===== src/rtl/pkt_spi_read_pkg.sv =====
// Shared definitions for the packet-FIFO-to-SPI read bridge: state encoding,
// status byte layout and the pad byte returned when there is nothing to read.
package pkt_spi_read_pkg;

   typedef logic [2:0] state_t;

   localparam state_t ST_IDLE = 3'd0;
   localparam state_t ST_STAT = 3'd1;
   localparam state_t ST_RAW  = 3'd2;
   localparam state_t ST_PK_R = 3'd3;
   localparam state_t ST_PK_G = 3'd4;
   localparam state_t ST_PK_B = 3'd5;
   localparam state_t ST_EOP  = 3'd6;

   localparam int STAT_NEMPTY_BIT   = 7;
   localparam int STAT_UNDERRUN_BIT = 6;

   localparam logic [7:0] PAD_BYTE = 8'h00;

   function automatic logic [7:0] status_byte(input logic nempty, input logic underrun);
      logic [7:0] s;
      s                    = PAD_BYTE;
      s[STAT_NEMPTY_BIT]   = nempty;
      s[STAT_UNDERRUN_BIT] = underrun;
      return s;
   endfunction

endpackage


===== src/rtl/pkt_spi_read_if.sv =====
// Simple-bus read path plus show-ahead packet FIFO head, bundled together.
// master: SPI core / FIFO side.  slave: the read bridge.
interface pkt_spi_read_if;
   logic [7:0] sb_addr;
   logic       sb_first;
   logic       sb_strobe;
   logic [7:0] sb_rdata;
   logic [7:0] fifo_data;
   logic       fifo_last;
   logic       fifo_empty;
   logic       fifo_rden;

   modport master (
      output sb_addr, sb_first, sb_strobe,
      input  sb_rdata,
      output fifo_data, fifo_last, fifo_empty,
      input  fifo_rden
   );

   modport slave (
      input  sb_addr, sb_first, sb_strobe,
      output sb_rdata,
      input  fifo_data, fifo_last, fifo_empty,
      output fifo_rden
   );
endinterface


===== src/rtl/pkt_spi_read_rgb_pack565.sv =====
// RGB888 -> RGB565 byte packer: holds the captured R and G component bits
// and forms the two output bytes. Only instantiated when
// PKT_SPI_READ_PACK_EN is defined. Only the bits that reach an output byte
// are stored.
module rgb_pack565 (
   input  logic       clk,
   input  logic       rst_n,
   input  logic       cap_r,
   input  logic       cap_g,
   input  logic [4:0] r_hi,    // R[7:3]
   input  logic [2:0] g_hi,    // G[7:5]
   input  logic [2:0] g_mid,   // G[4:2]
   input  logic [4:0] b_hi,    // B[7:3]
   output logic [7:0] rg_byte,
   output logic [7:0] gb_byte
);

   logic [4:0] r_q, r_d;
   logic [2:0] g_q, g_d;

   // capture the popped component when the controller asks for it
   always_comb begin
      r_d = cap_r ? r_hi  : r_q;
      g_d = cap_g ? g_mid : g_q;
   end

   // component registers
   always_ff @(posedge clk or negedge rst_n) begin
      if (!rst_n) begin
         r_q <= 5'd0;
         g_q <= 3'd0;
      end else begin
         r_q <= r_d;
         g_q <= g_d;
      end
   end

   // first byte takes G straight from the FIFO head in the G pop cycle
   assign rg_byte = {r_q, g_hi};
   assign gb_byte = {g_q, b_hi};

endmodule


===== src/rtl/pkt_spi_read.sv =====
// Packet-FIFO-to-SPI read bridge. A read transaction returns a status byte
// {~fifo_empty, underrun, 6'b0} followed by the bytes of the head packet,
// then pad bytes once the packet boundary is reached.
// Optional feature: PKT_SPI_READ_PACK_EN enables packed RGB888->RGB565 reads
// at BASE|1; without it BASE|1 is an alias of the raw address.
//
// state | meaning
// IDLE  | no transaction for us; data strobes return pad
// STAT  | status byte loaded, waiting for the strobe that shifts it out
// RAW   | raw packet bytes, one pop per data strobe
// PK_R  | packed: next data strobe pops R
// PK_G  | packed: pop G and load {R[7:3],G[7:5]} (no strobe needed)
// PK_B  | packed: next data strobe pops B and loads {G[4:2],B[7:3]}
// EOP   | packet finished; pad until the next command byte
module pkt_spi_read
   import pkt_spi_read_pkg::*;
#(
   parameter logic [7:0] BASE = 8'h20
) (
   input  logic           clk,
   input  logic           rst_n,
   pkt_spi_read_if.slave  bus
);

   state_t     state_q, state_d;
   logic [7:0] sb_rdata_q, sb_rdata_d;
   logic       underrun_q, underrun_d;
   logic       pop;
   logic       fetch_raw;
   logic       cmd, dat, hit;

   assign cmd = bus.sb_strobe &  bus.sb_first;
   assign dat = bus.sb_strobe & ~bus.sb_first;
   assign hit = (bus.sb_addr[7:1] == BASE[7:1]);

`ifdef PKT_SPI_READ_PACK_EN
   logic       packed_q, packed_d;
   logic       pad_b_q, pad_b_d;
   logic       fetch_r, fetch_g, fetch_b;
   logic       cap_r, cap_g;
   logic [2:0] g_hi, g_mid;
   logic [4:0] b_hi;
   logic [7:0] rg_byte, gb_byte;

   // missing components (empty FIFO or packet ended early) read as zero
   assign g_hi  = bus.fifo_empty ? 3'd0 : bus.fifo_data[7:5];
   assign g_mid = bus.fifo_empty ? 3'd0 : bus.fifo_data[4:2];
   assign b_hi  = (bus.fifo_empty | pad_b_q) ? 5'd0 : bus.fifo_data[7:3];

   rgb_pack565 u_pack (
      .clk     (clk),
      .rst_n   (rst_n),
      .cap_r   (cap_r),
      .cap_g   (cap_g),
      .r_hi    (bus.fifo_data[7:3]),
      .g_hi    (g_hi),
      .g_mid   (g_mid),
      .b_hi    (b_hi),
      .rg_byte (rg_byte),
      .gb_byte (gb_byte)
   );
`endif

   // next-state, output byte, pop and underrun decisions
   always_comb begin
      state_d    = state_q;
      sb_rdata_d = sb_rdata_q;
      underrun_d = underrun_q;
      pop        = 1'b0;
      fetch_raw  = 1'b0;
`ifdef PKT_SPI_READ_PACK_EN
      packed_d   = packed_q;
      pad_b_d    = pad_b_q;
      fetch_r    = 1'b0;
      fetch_g    = 1'b0;
      fetch_b    = 1'b0;
      cap_r      = 1'b0;
      cap_g      = 1'b0;
`endif
      if (cmd) begin
         // a command byte always wins, even mid-packet, and never pops
         if (hit) begin
            sb_rdata_d = status_byte(~bus.fifo_empty, underrun_q);
            state_d    = ST_STAT;
`ifdef PKT_SPI_READ_PACK_EN
            packed_d   = bus.sb_addr[0];
            pad_b_d    = 1'b0;
`endif
         end else begin
            sb_rdata_d = PAD_BYTE;
            state_d    = ST_IDLE;
         end
      end else begin
         case (state_q)
            ST_IDLE, ST_EOP: begin
               if (dat) sb_rdata_d = PAD_BYTE;
            end
            ST_STAT: begin
               if (dat) begin
                  underrun_d = 1'b0;
`ifdef PKT_SPI_READ_PACK_EN
                  if (packed_q) fetch_r   = 1'b1;
                  else          fetch_raw = 1'b1;
`else
                  fetch_raw = 1'b1;
`endif
               end
            end
            ST_RAW: begin
               if (dat) fetch_raw = 1'b1;
            end
`ifdef PKT_SPI_READ_PACK_EN
            ST_PK_R: begin
               if (dat) fetch_r = 1'b1;
            end
            ST_PK_G: begin
               fetch_g = 1'b1;
            end
            ST_PK_B: begin
               if (dat) fetch_b = 1'b1;
            end
`endif
            default: begin
               state_d = ST_IDLE;
            end
         endcase

         // the status-exit fetch happens in STAT, so an empty FIFO there
         // does not count as an underrun
         if (fetch_raw) begin
            if (!bus.fifo_empty) begin
               sb_rdata_d = bus.fifo_data;
               pop        = 1'b1;
               state_d    = bus.fifo_last ? ST_EOP : ST_RAW;
            end else begin
               sb_rdata_d = PAD_BYTE;
               state_d    = ST_RAW;
               if (state_q != ST_STAT) underrun_d = 1'b1;
            end
         end

`ifdef PKT_SPI_READ_PACK_EN
         if (fetch_r) begin
            if (!bus.fifo_empty) begin
               pop   = 1'b1;
               cap_r = 1'b1;
               if (bus.fifo_last) begin
                  sb_rdata_d = {bus.fifo_data[7:3], 3'b000};
                  state_d    = ST_EOP;
               end else begin
                  state_d    = ST_PK_G;
               end
            end else begin
               sb_rdata_d = PAD_BYTE;
               state_d    = ST_PK_R;
               if (state_q != ST_STAT) underrun_d = 1'b1;
            end
         end

         if (fetch_g) begin
            cap_g      = 1'b1;
            sb_rdata_d = rg_byte;
            state_d    = ST_PK_B;
            if (!bus.fifo_empty) begin
               pop     = 1'b1;
               pad_b_d = bus.fifo_last;
            end else begin
               underrun_d = 1'b1;
               pad_b_d    = 1'b0;
            end
         end

         // packet ended on G: emit {G[4:2],00000} without popping
         if (fetch_b) begin
            sb_rdata_d = gb_byte;
            if (pad_b_q) begin
               pad_b_d = 1'b0;
               state_d = ST_EOP;
            end else if (!bus.fifo_empty) begin
               pop     = 1'b1;
               state_d = bus.fifo_last ? ST_EOP : ST_PK_R;
            end else begin
               underrun_d = 1'b1;
               state_d    = ST_PK_R;
            end
         end
`endif
      end
   end

   // FSM, output byte and sticky underrun registers
   always_ff @(posedge clk or negedge rst_n) begin
      if (!rst_n) begin
         state_q    <= ST_IDLE;
         sb_rdata_q <= PAD_BYTE;
         underrun_q <= 1'b0;
      end else begin
         state_q    <= state_d;
         sb_rdata_q <= sb_rdata_d;
         underrun_q <= underrun_d;
      end
   end

`ifdef PKT_SPI_READ_PACK_EN
   // packed-mode select and pending-pad flag
   always_ff @(posedge clk or negedge rst_n) begin
      if (!rst_n) begin
         packed_q <= 1'b0;
         pad_b_q  <= 1'b0;
      end else begin
         packed_q <= packed_d;
         pad_b_q  <= pad_b_d;
      end
   end
`endif

   assign bus.sb_rdata  = sb_rdata_q;
   assign bus.fifo_rden = pop;

endmodule

===== src/flat_wrapper.sv =====
// flat-port wrapper written by rule: the top's interface ports become plain ports
module pkt_spi_read_flat import pkt_spi_read_pkg::*;
#(
   parameter logic [7:0] BASE = 8'h20
)
  (clk, rst_n, bus_sb_addr, bus_sb_first, bus_sb_strobe, bus_sb_rdata, bus_fifo_data, bus_fifo_last, bus_fifo_empty, bus_fifo_rden);
  pkt_spi_read_if bus_i ();
  input  logic clk;
  input  logic rst_n;
  input wire logic [$bits(bus_i.sb_addr)-1:0] bus_sb_addr;
  input wire logic [$bits(bus_i.sb_first)-1:0] bus_sb_first;
  input wire logic [$bits(bus_i.sb_strobe)-1:0] bus_sb_strobe;
  output wire logic [$bits(bus_i.sb_rdata)-1:0] bus_sb_rdata;
  input wire logic [$bits(bus_i.fifo_data)-1:0] bus_fifo_data;
  input wire logic [$bits(bus_i.fifo_last)-1:0] bus_fifo_last;
  input wire logic [$bits(bus_i.fifo_empty)-1:0] bus_fifo_empty;
  output wire logic [$bits(bus_i.fifo_rden)-1:0] bus_fifo_rden;
  assign bus_i.sb_addr = bus_sb_addr;
  assign bus_i.sb_first = bus_sb_first;
  assign bus_i.sb_strobe = bus_sb_strobe;
  assign bus_sb_rdata = bus_i.sb_rdata;
  assign bus_i.fifo_data = bus_fifo_data;
  assign bus_i.fifo_last = bus_fifo_last;
  assign bus_i.fifo_empty = bus_fifo_empty;
  assign bus_fifo_rden = bus_i.fifo_rden;
  pkt_spi_read #(.BASE(BASE)) u_core (.clk(clk), .rst_n(rst_n), .bus(bus_i));
endmodule

===== config.mk =====
export PLATFORM = ihp-sg13g2
export DESIGN_NAME = pkt_spi_read_flat
export DESIGN_NICKNAME = d
export VERILOG_FILES = /design/src/rtl/pkt_spi_read_pkg.sv /design/src/rtl/pkt_spi_read_if.sv /design/src/rtl/pkt_spi_read_rgb_pack565.sv /design/src/rtl/pkt_spi_read.sv /design/src/flat_wrapper.sv
export SDC_FILE = /design/constraint.sdc
export NUM_CORES = 1
export LEC_CHECK = 0
export ABC_AREA = 0
export BUFFER_PORTS_ARGS = -buffer_cell sg13g2_buf_4
export CORE_AREA = 18 18 81 84
export CTS_BUF_LIST = sg13g2_buf_2
export CTS_CLUSTER_DIAMETER = 80
export DETAILED_ROUTE_END_ITERATION = 8
export DIE_AREA = 0 0 99 102
export PLACE_DENSITY = 0.56
export SLEW_MARGIN = 30
export SYNTH_ARGS = -nofsm -noshare
export SYNTH_HDL_FRONTEND = slang
export SYNTH_SLANG_ARGS = --single-unit

===== constraint.sdc =====
create_clock -name clk -period 1.1 [get_ports clk]
set_input_delay 0.165 -clock clk [delete_from_list [all_inputs] [get_ports clk]]
set_output_delay 0.165 -clock clk [all_outputs]
set_load 0.01 [all_outputs]

# Word level (Yosys, flattened, before mapping)
# Index checks and enable logic that the tools add are counted.
# totals
reg_bits,12
in_bits,22
output_inout_bits,9
elab_cells,43
# classes
n_eq_ne,6
muxes,23
n_bitwise,4
reduce_logical,7
# op_table
cell,n
8-bit two-way mux,6
3-bit two-way mux,5
1-bit two-way mux,12
7-bit by 5-bit == test with 1-bit output (second input constant),1
3-bit by 1-bit != test with 1-bit output (second input constant),2
3-bit nonzero test,2
2-bit OR reduction,2
4-bit OR reduction,1
3-bit by 1-bit == test with 1-bit output (second input constant),1
3-bit by 2-bit == test with 1-bit output (second input constant),1
3-bit == test (second input constant),1
3-bit logical NOT,1
1-bit bitwise AND,2
1-bit inverter,2
2-bit AND reduction,1

# Logic depth before layout (Yosys ltp)
# Gate-level depths: netlist of the first run.
# logic_depth
word_depth,7
ltp_mapped,6
depth_no_buf,6

# Least setup slack after synthesis of the first run
# Ideal clock, no wire load.
# synth_timing
kind,register to register
from,reg u_core.state_q[1]
to,reg u_core.sb_rdata_q[6] (netlist: u_core.bus.sb_rdata[6])
setup_ps,124
t_arrival_ps,721
required_ps,976
slack_ps,254
stages_incl_launch_ff,6
n_path_buf,1
synth_period_minus_slack_ps,846
path_cell_list,dfrbpq_1 -> mux2_2 -> a21o_1 -> buf_4 -> a221oi_1 -> a21oi_1
# synth_between
elab_chain_len,6
word_cells_on_any_way,13
classes_between,eq/ne: 3; mux: 4; reduce/logical: 6
# synth_lines
element,line_no,source
from (decl),pkt_spi_read.sv:25,"state_t state_q, state_d;"
from (signal assigned),pkt_spi_read.sv:198,state_q <= state_d;
3-bit by 1-bit == test with 1-bit output / 3-bit by 2-bit == test with 1-bit output (equally long branches),pkt_spi_read.sv:94,case (state_q)
2-bit OR reduction (no source line),-,
1-bit two-way mux,-,
1-bit two-way mux,pkt_spi_read.sv:80,if (cmd) begin
3-bit nonzero test (no source line) / 8-bit two-way mux (equally long branches),-,
2-bit AND reduction (no source line) / 8-bit two-way mux (equally long branches),-,
to (signal assigned),pkt_spi_read.sv:199,sb_rdata_q <= sb_rdata_d;
to (decl),pkt_spi_read.sv:26,"logic [7:0] sb_rdata_q, sb_rdata_d;"
# Parallel ways exist; a longest one is shown, timed or not. The select of a mux whose other input is x is not followed.
# A chain may end at the register's enable or synchronous reset.

# Final worst setup path of the first run
# layout_timing
from,reg u_core.state_q[1]
to,out bus_fifo_rden
# layout_between
elab_chain_len,6
word_cells_on_any_way,7
classes_between,eq/ne: 2; mux: 4; reduce/logical: 1
# layout_lines
element,line_no,source
3-bit by 1-bit == test with 1-bit output / 3-bit by 2-bit == test with 1-bit output (equally long branches),pkt_spi_read.sv:94,
2-bit OR reduction (no source line) (*),-,
1-bit two-way mux (*),-,
1-bit two-way mux (*),pkt_spi_read.sv:80,
1-bit two-way mux (*),pkt_spi_read.sv:130,if (fetch_raw) begin
1-bit two-way mux (*),pkt_spi_read.sv:80,
to (decl),flat_wrapper.sv:17,output wire logic [$bits(bus_i.fifo_rden)-1:0] bus_fifo_rden;
# Mark *: on every way between the ends. The rest lies on a longest branch, timed or not. The select of a mux whose other input is x is not followed.

==> metrics.cfg, run 1 <==
[status]
status=completed

[power]
p_total_mw=0.812
ir_drop_v=0.00216
power_density_nw_per_um2=524
p_leak_nw=162

[finish]
drive_gt1_share_pct=40.6
fin_util_pct=38.6
antenna_cells=0
final_nets=125
stdcell_count=101
area_growth_pct=42.8

[die]
io-pin-count=31
die_area_um2=10100
taps=0
rows=17
die_h_um=102
start_util_pct=27.1
fp.dieW_um=99
core-area_um2=4010

[timing]
worst_pin_slew_ps=219
post-route-period-util_pct=92.9
drv_fanout=0
period_needed_ps=1020
drv_slew=0
hold_viol_final=0
setup_total_negative_slack_ps=0
fin_skew_ps=0.911
finalSetupViolCount=0
relSlewSlack_pct=91.3
fin_ws_ps=78.1
rsz0062_at_grt=false
fmax_ghz=0.979

[placement]
port_buffers=29
hpwl_mm=1.93
dp.cells=96
place_ws_ps=123
gp_congestion=0.530

[clock_tree]
root_buffer=buf_2
cts.htree.levels=1
cts.sinks=12
insertion_delay_ps=160
cts_buffers=3
clk_pin_slew_worst_paths_ps=60
clockBufferDepth=2
cts_tree=done
postCtsHoldBufs=0

[setup_path]
cp_max_fo=5
worst_path_largest_cell_delay_ps=240
crit_path_start_kind=flop
cp.required_ps=940
worst-setup-path-type=flop to output pin
cp.arrival_ps=860
cp_cell_sequence=xnor2_1, nor3_2, nand2_2, inv_4, buf_4
crit_family=flip-flops
timing.reg2reg.setup_slack_ps=130
critical_path.slowest_cell=dfrbpq_1
path_buf_inv=2
critPathCaptureType=output pin

[route]
drtIter0Drc=40
wl_metal3_mm=1.02
drc=0
drt_first_pass_iters=4
wire_per_inst_um=22.3
wirelength_mm=2.25
route.metal4.wl_um=8
vias=509
drtAntennaViolNets=0
viasPerCell=5.04
wirelength_metal2_mm=1.22

[global_route]
grt_pass1_vias=590
track_usage_pct=3.49
grt_remaining_overflow=0
grt_max_degree=9
grt_pass1_wl_mm=3.75
antenna_found_initial=0

[logic_synthesis]
yosys.area_share.simple_pct=20.9
synth_compound_area_share_pct=13.4
synth_comb_area_leader=simple AND/OR/NAND/NOR gates
ys_seq_area_share_pct=54.2
ys_types=22
synth-xor-area-share_pct=1.34
syn_area_um2=1090
ys_warn_count=1
synth_mux_area_share_pct=1.84
synth_cells=66
synth_seq_cells=12
synthFlopType=dfrbpq_1
avgSynthCellArea_um2=16.4
synth_nets=88

[hold_path]
holdCritPathClass=primary input to flop

[run]
drv_cap=0

Yosys cell counts (2+ instances only):
master / n / area share [%]
o21ai_1: 11 / 9.2
inv_1: 12 / 6.0
nand2_1: 10 / 6.7
dfrbpq_1: 12 / 54
a21oi_1: 2 / 1.7
nand2b_1: 3 / 2.5
sequential cells by signal (all words and copies together), names as in the netlist:
| name | count |
|---|---|
| u_core.bus.sb_rdata | 8 |
| u_core.state_q | 3 |
| u_core.underrun_q | 1 |
what timing repair did:
item,in CTS,in global routing
gates cloned,0,0
setup buffers,1,1
setup endpoints to repair,1,1
resized for setup,0,1
pin swaps,1,2
cell families after synthesis:
group | count (synthesis)
AOI/OAI and AO/OA | 15
and+or+nand+nor | 23
DFF | 12
muxes | 1
xor gates and xnor gates | 1
buffers and inverters | 14
worst paths after layout:
path	startpoint	to	cells past startpoint
max	u_core.state_q[1]$_DFFE_PN0P_	bus_fifo_rden	5
min	bus_fifo_empty	u_core.bus.sb_rdata[7]$_DFFE_PN0P_	2
max reg2reg	u_core.state_q[1]$_DFFE_PN0P_	u_core.bus.sb_rdata[6]$_DFFE_PN0P_	4
min reg2reg	u_core.bus.sb_rdata[4]$_DFFE_PN0P_	u_core.bus.sb_rdata[4]$_DFFE_PN0P_	2
max in group asynchronous	rst_n	u_core.bus.sb_rdata[1]$_DFFE_PN0P_	2
min in group asynchronous	rst_n	u_core.underrun_q$_DFFE_PN0N_	1
final cells by class:
class	count	area (µm²)
clock buffer	3	27.2
fill	263	2460
inverter	13	76.2
multi-input combinational	40	406
sequential	12	590
timing repair buffer	33	450
through the flow:
| stage | hold slack [ps] | instance area (µm²) |
|---|---|---|
| floorplan | 246 | 1090 |
| global route | 137 | 1550 |
| detailed placement | 278 | 1510 |
| CTS | 149 | 1540 |
| finish | 149 | 1550 |
| global placement | 276 | 1510 |
placed cells by master, fill, tap and decap left out, drive strengths merged:
cell / count
a21o: 1
a21oi: 2
a221oi: 1
buf: 36
dfrbpq: 12
inv: 13
mux2: 1
nand2: 11
nand2b: 4
nand3: 1
nor3: 2
nor4: 2
o21ai: 11
or2: 2
or3: 1
xnor2: 1
metal layers:
layer | part of all wire, % | GRT usage [%]
Metal3 | 45 | 5.91
Metal5 | 0 | 0
Metal4 | 0.36 | 0
Metal2 | 54 | 8.27
where the power goes:
part           internal (mW)  switching (mW)
registers              0.598         0.00445
clock network         0.0545          0.0812
logic                 0.0461          0.0274
total                  0.698           0.113
Note: power is estimated with default switching activity, not from simulation.
==> run 2, diff against run 1 <==
--- a/config.mk
+++ b/config.mk
@@ -6,13 +6,13 @@
 export NUM_CORES = 1
 export LEC_CHECK = 0
 export ABC_AREA = 0
-export BUFFER_PORTS_ARGS = -buffer_cell sg13g2_buf_4
 export CORE_AREA = 18 18 81 84
 export CTS_BUF_LIST = sg13g2_buf_2
 export CTS_CLUSTER_DIAMETER = 80
 export DETAILED_ROUTE_END_ITERATION = 8
 export DIE_AREA = 0 0 99 102
-export PLACE_DENSITY = 0.56
+export DONT_BUFFER_PORTS = 1
+export PLACE_DENSITY = 0.47
 export SLEW_MARGIN = 30
 export SYNTH_ARGS = -nofsm -noshare
 export SYNTH_HDL_FRONTEND = slang
==> run 2 against run 1 <==
- register-to-register slack is essentially flat
- non-clock buffer count fell by 31
- hold slack got worse by 83 ps
- fmax up 5.5%
- sequential power about the same
- critical endpoint is now u_core.bus.sb_rdata[4]$_DFFE_PN0P_
==> metrics.cfg, run 2 (synthesis results as in run 1) <==
[status]
status=completed

[setup_path]
crit_path_start_kind=flop
cp_max_fo=5
critical_path.slowest_cell=dfrbpq_1
cp_cell_sequence=mux2_2, a21o_1, buf_2, nand2_1, o21ai_1
cp.arrival_ps=1020
path_buf_inv=1
worst-setup-path-type=flop to flop
crit_family=flip-flops
cp.required_ps=1150
critPathCaptureType=flop
worst_path_largest_cell_delay_ps=250

[global_route]
grt_max_degree=13
grt_remaining_overflow=0
track_usage_pct=3.07
grt_pass1_vias=482
antenna_found_initial=0
use_metal2_pct=7.10
top_usage_layer=Metal2
use_metal3_pct=5.31
grt_pass1_wl_mm=3.20
use_metal4_pct=0

[route]
drtIter0Drc=36
viasPerCell=5.69
vias=398
drc=0
wire_per_inst_um=30.3
drtAntennaViolNets=0
drt_first_pass_iters=2
wirelength_mm=2.12

[clock_tree]
clockBufferDepth=2
cts_tree=done
cts_setup_buffers=0
cts_buffers=3
root_buffer=buf_2
cts.sinks=12
cts_resized=0
cts.htree.levels=1
insertion_delay_ps=170
clk_pin_slew_worst_paths_ps=70
postCtsHoldBufs=0

[power]
p_leak_nw=183
power_density_nw_per_um2=688
p_total_mw=0.766
ir_drop_v=0.00217

[die]
start_util_pct=27.1
core-area_um2=4010
io-pin-count=31
fp.dieW_um=99
die_h_um=102
die_area_um2=10100
taps=0
rows=17

[timing]
fmax_ghz=1.03
relSlewSlack_pct=92.4
setup_total_negative_slack_ps=0
rsz0062_at_grt=false
worst_pin_slew_ps=192
fin_skew_ps=8.03
drv_fanout=0
period_needed_ps=969
finalSetupViolCount=0
drv_slew=0
hold_viol_final=0
hold_ws_ps=65.5
post-route-period-util_pct=88.0

[finish]
final-seq-area_um2=588
drive_gt1_share_pct=17.1
stdcell_count=70
area_growth_pct=2.68
layout_common_cells=12 x inv_1, 12 x dfrbpq_1, 11 x o21ai_1, 10 x nand2_1, 4 x buf_2
largest_reg_flops=8
antenna_cells=0
fillers=280
multi_input_area_um2=406
final_nets=94

[placement]
dp.cells=67
hpwl_mm=1.76
port_buffers=0
gp_congestion=0.506

[run]
drv_cap=0

[hold_path]
holdCritPathClass=primary input to flop

==> run 2: cell type report <==
class	instances	area share (%)
Inverter	13	6.84
Sequential cell	12	52.8
Clock buffer	3	2.44
Multi-Input combinational cell	40	36.5
Timing Repair Buffer	2	1.47
==> run 2: through the flow <==
stage	cell area [µm²]	setup WS, ps	util, %
after floorplan	1090	254	-
after global placement	1090	180	27.1
after detailed placement	1090	161	27.1
after CTS	1110	128	27.8
after global routing	1110	54.9	27.8
final	1110	131	27.8
==> run 2: final timing paths <==
| kind | cells past startpoint | to | startpoint | slack [ps] |
|---|---|---|---|---|
| max in group asynchronous | 0 | u_core.bus.sb_rdata[3]$_DFFE_PN0P_ | rst_n | 980 |
| min | 1 | u_core.bus.sb_rdata[7]$_DFFE_PN0P_ | bus_fifo_empty | 70 |
| max | 5 | u_core.bus.sb_rdata[4]$_DFFE_PN0P_ | u_core.state_q[1]$_DFFE_PN0P_ | 130 |
| max reg2reg | 5 | u_core.bus.sb_rdata[4]$_DFFE_PN0P_ | u_core.state_q[1]$_DFFE_PN0P_ | 130 |
| min reg2reg | 2 | u_core.underrun_q$_DFFE_PN0N_ | u_core.underrun_q$_DFFE_PN0N_ | 320 |
| min in group asynchronous | 0 | u_core.state_q[1]$_DFFE_PN0P_ | rst_n | 90 |
==> run 2: power breakdown <==
part,internal [mW],switching (mW)
clock network,0.0546,0.0859
logic,0.0101,0.0129
registers,0.597,0.00543
total,0.662,0.104
==> run 2: worst register-to-register path, delay by kind of cell (launching register included) <==
kind / cells / stage delay, ps
buffers and inverters: 1 / 120
muxes: 1 / 200
DFF: 1 / 250
and+or+nand+nor: 1 / 50
AOI/OAI and AO/OA: 2 / 220
==> run 2: routing by layer <==
metal / vias up / routed length (µm)
Metal5: - / 0
Metal4: 0 / 0
Metal2: 167 / 1110
Metal3: 0 / 1010
Metal1: 231 / -
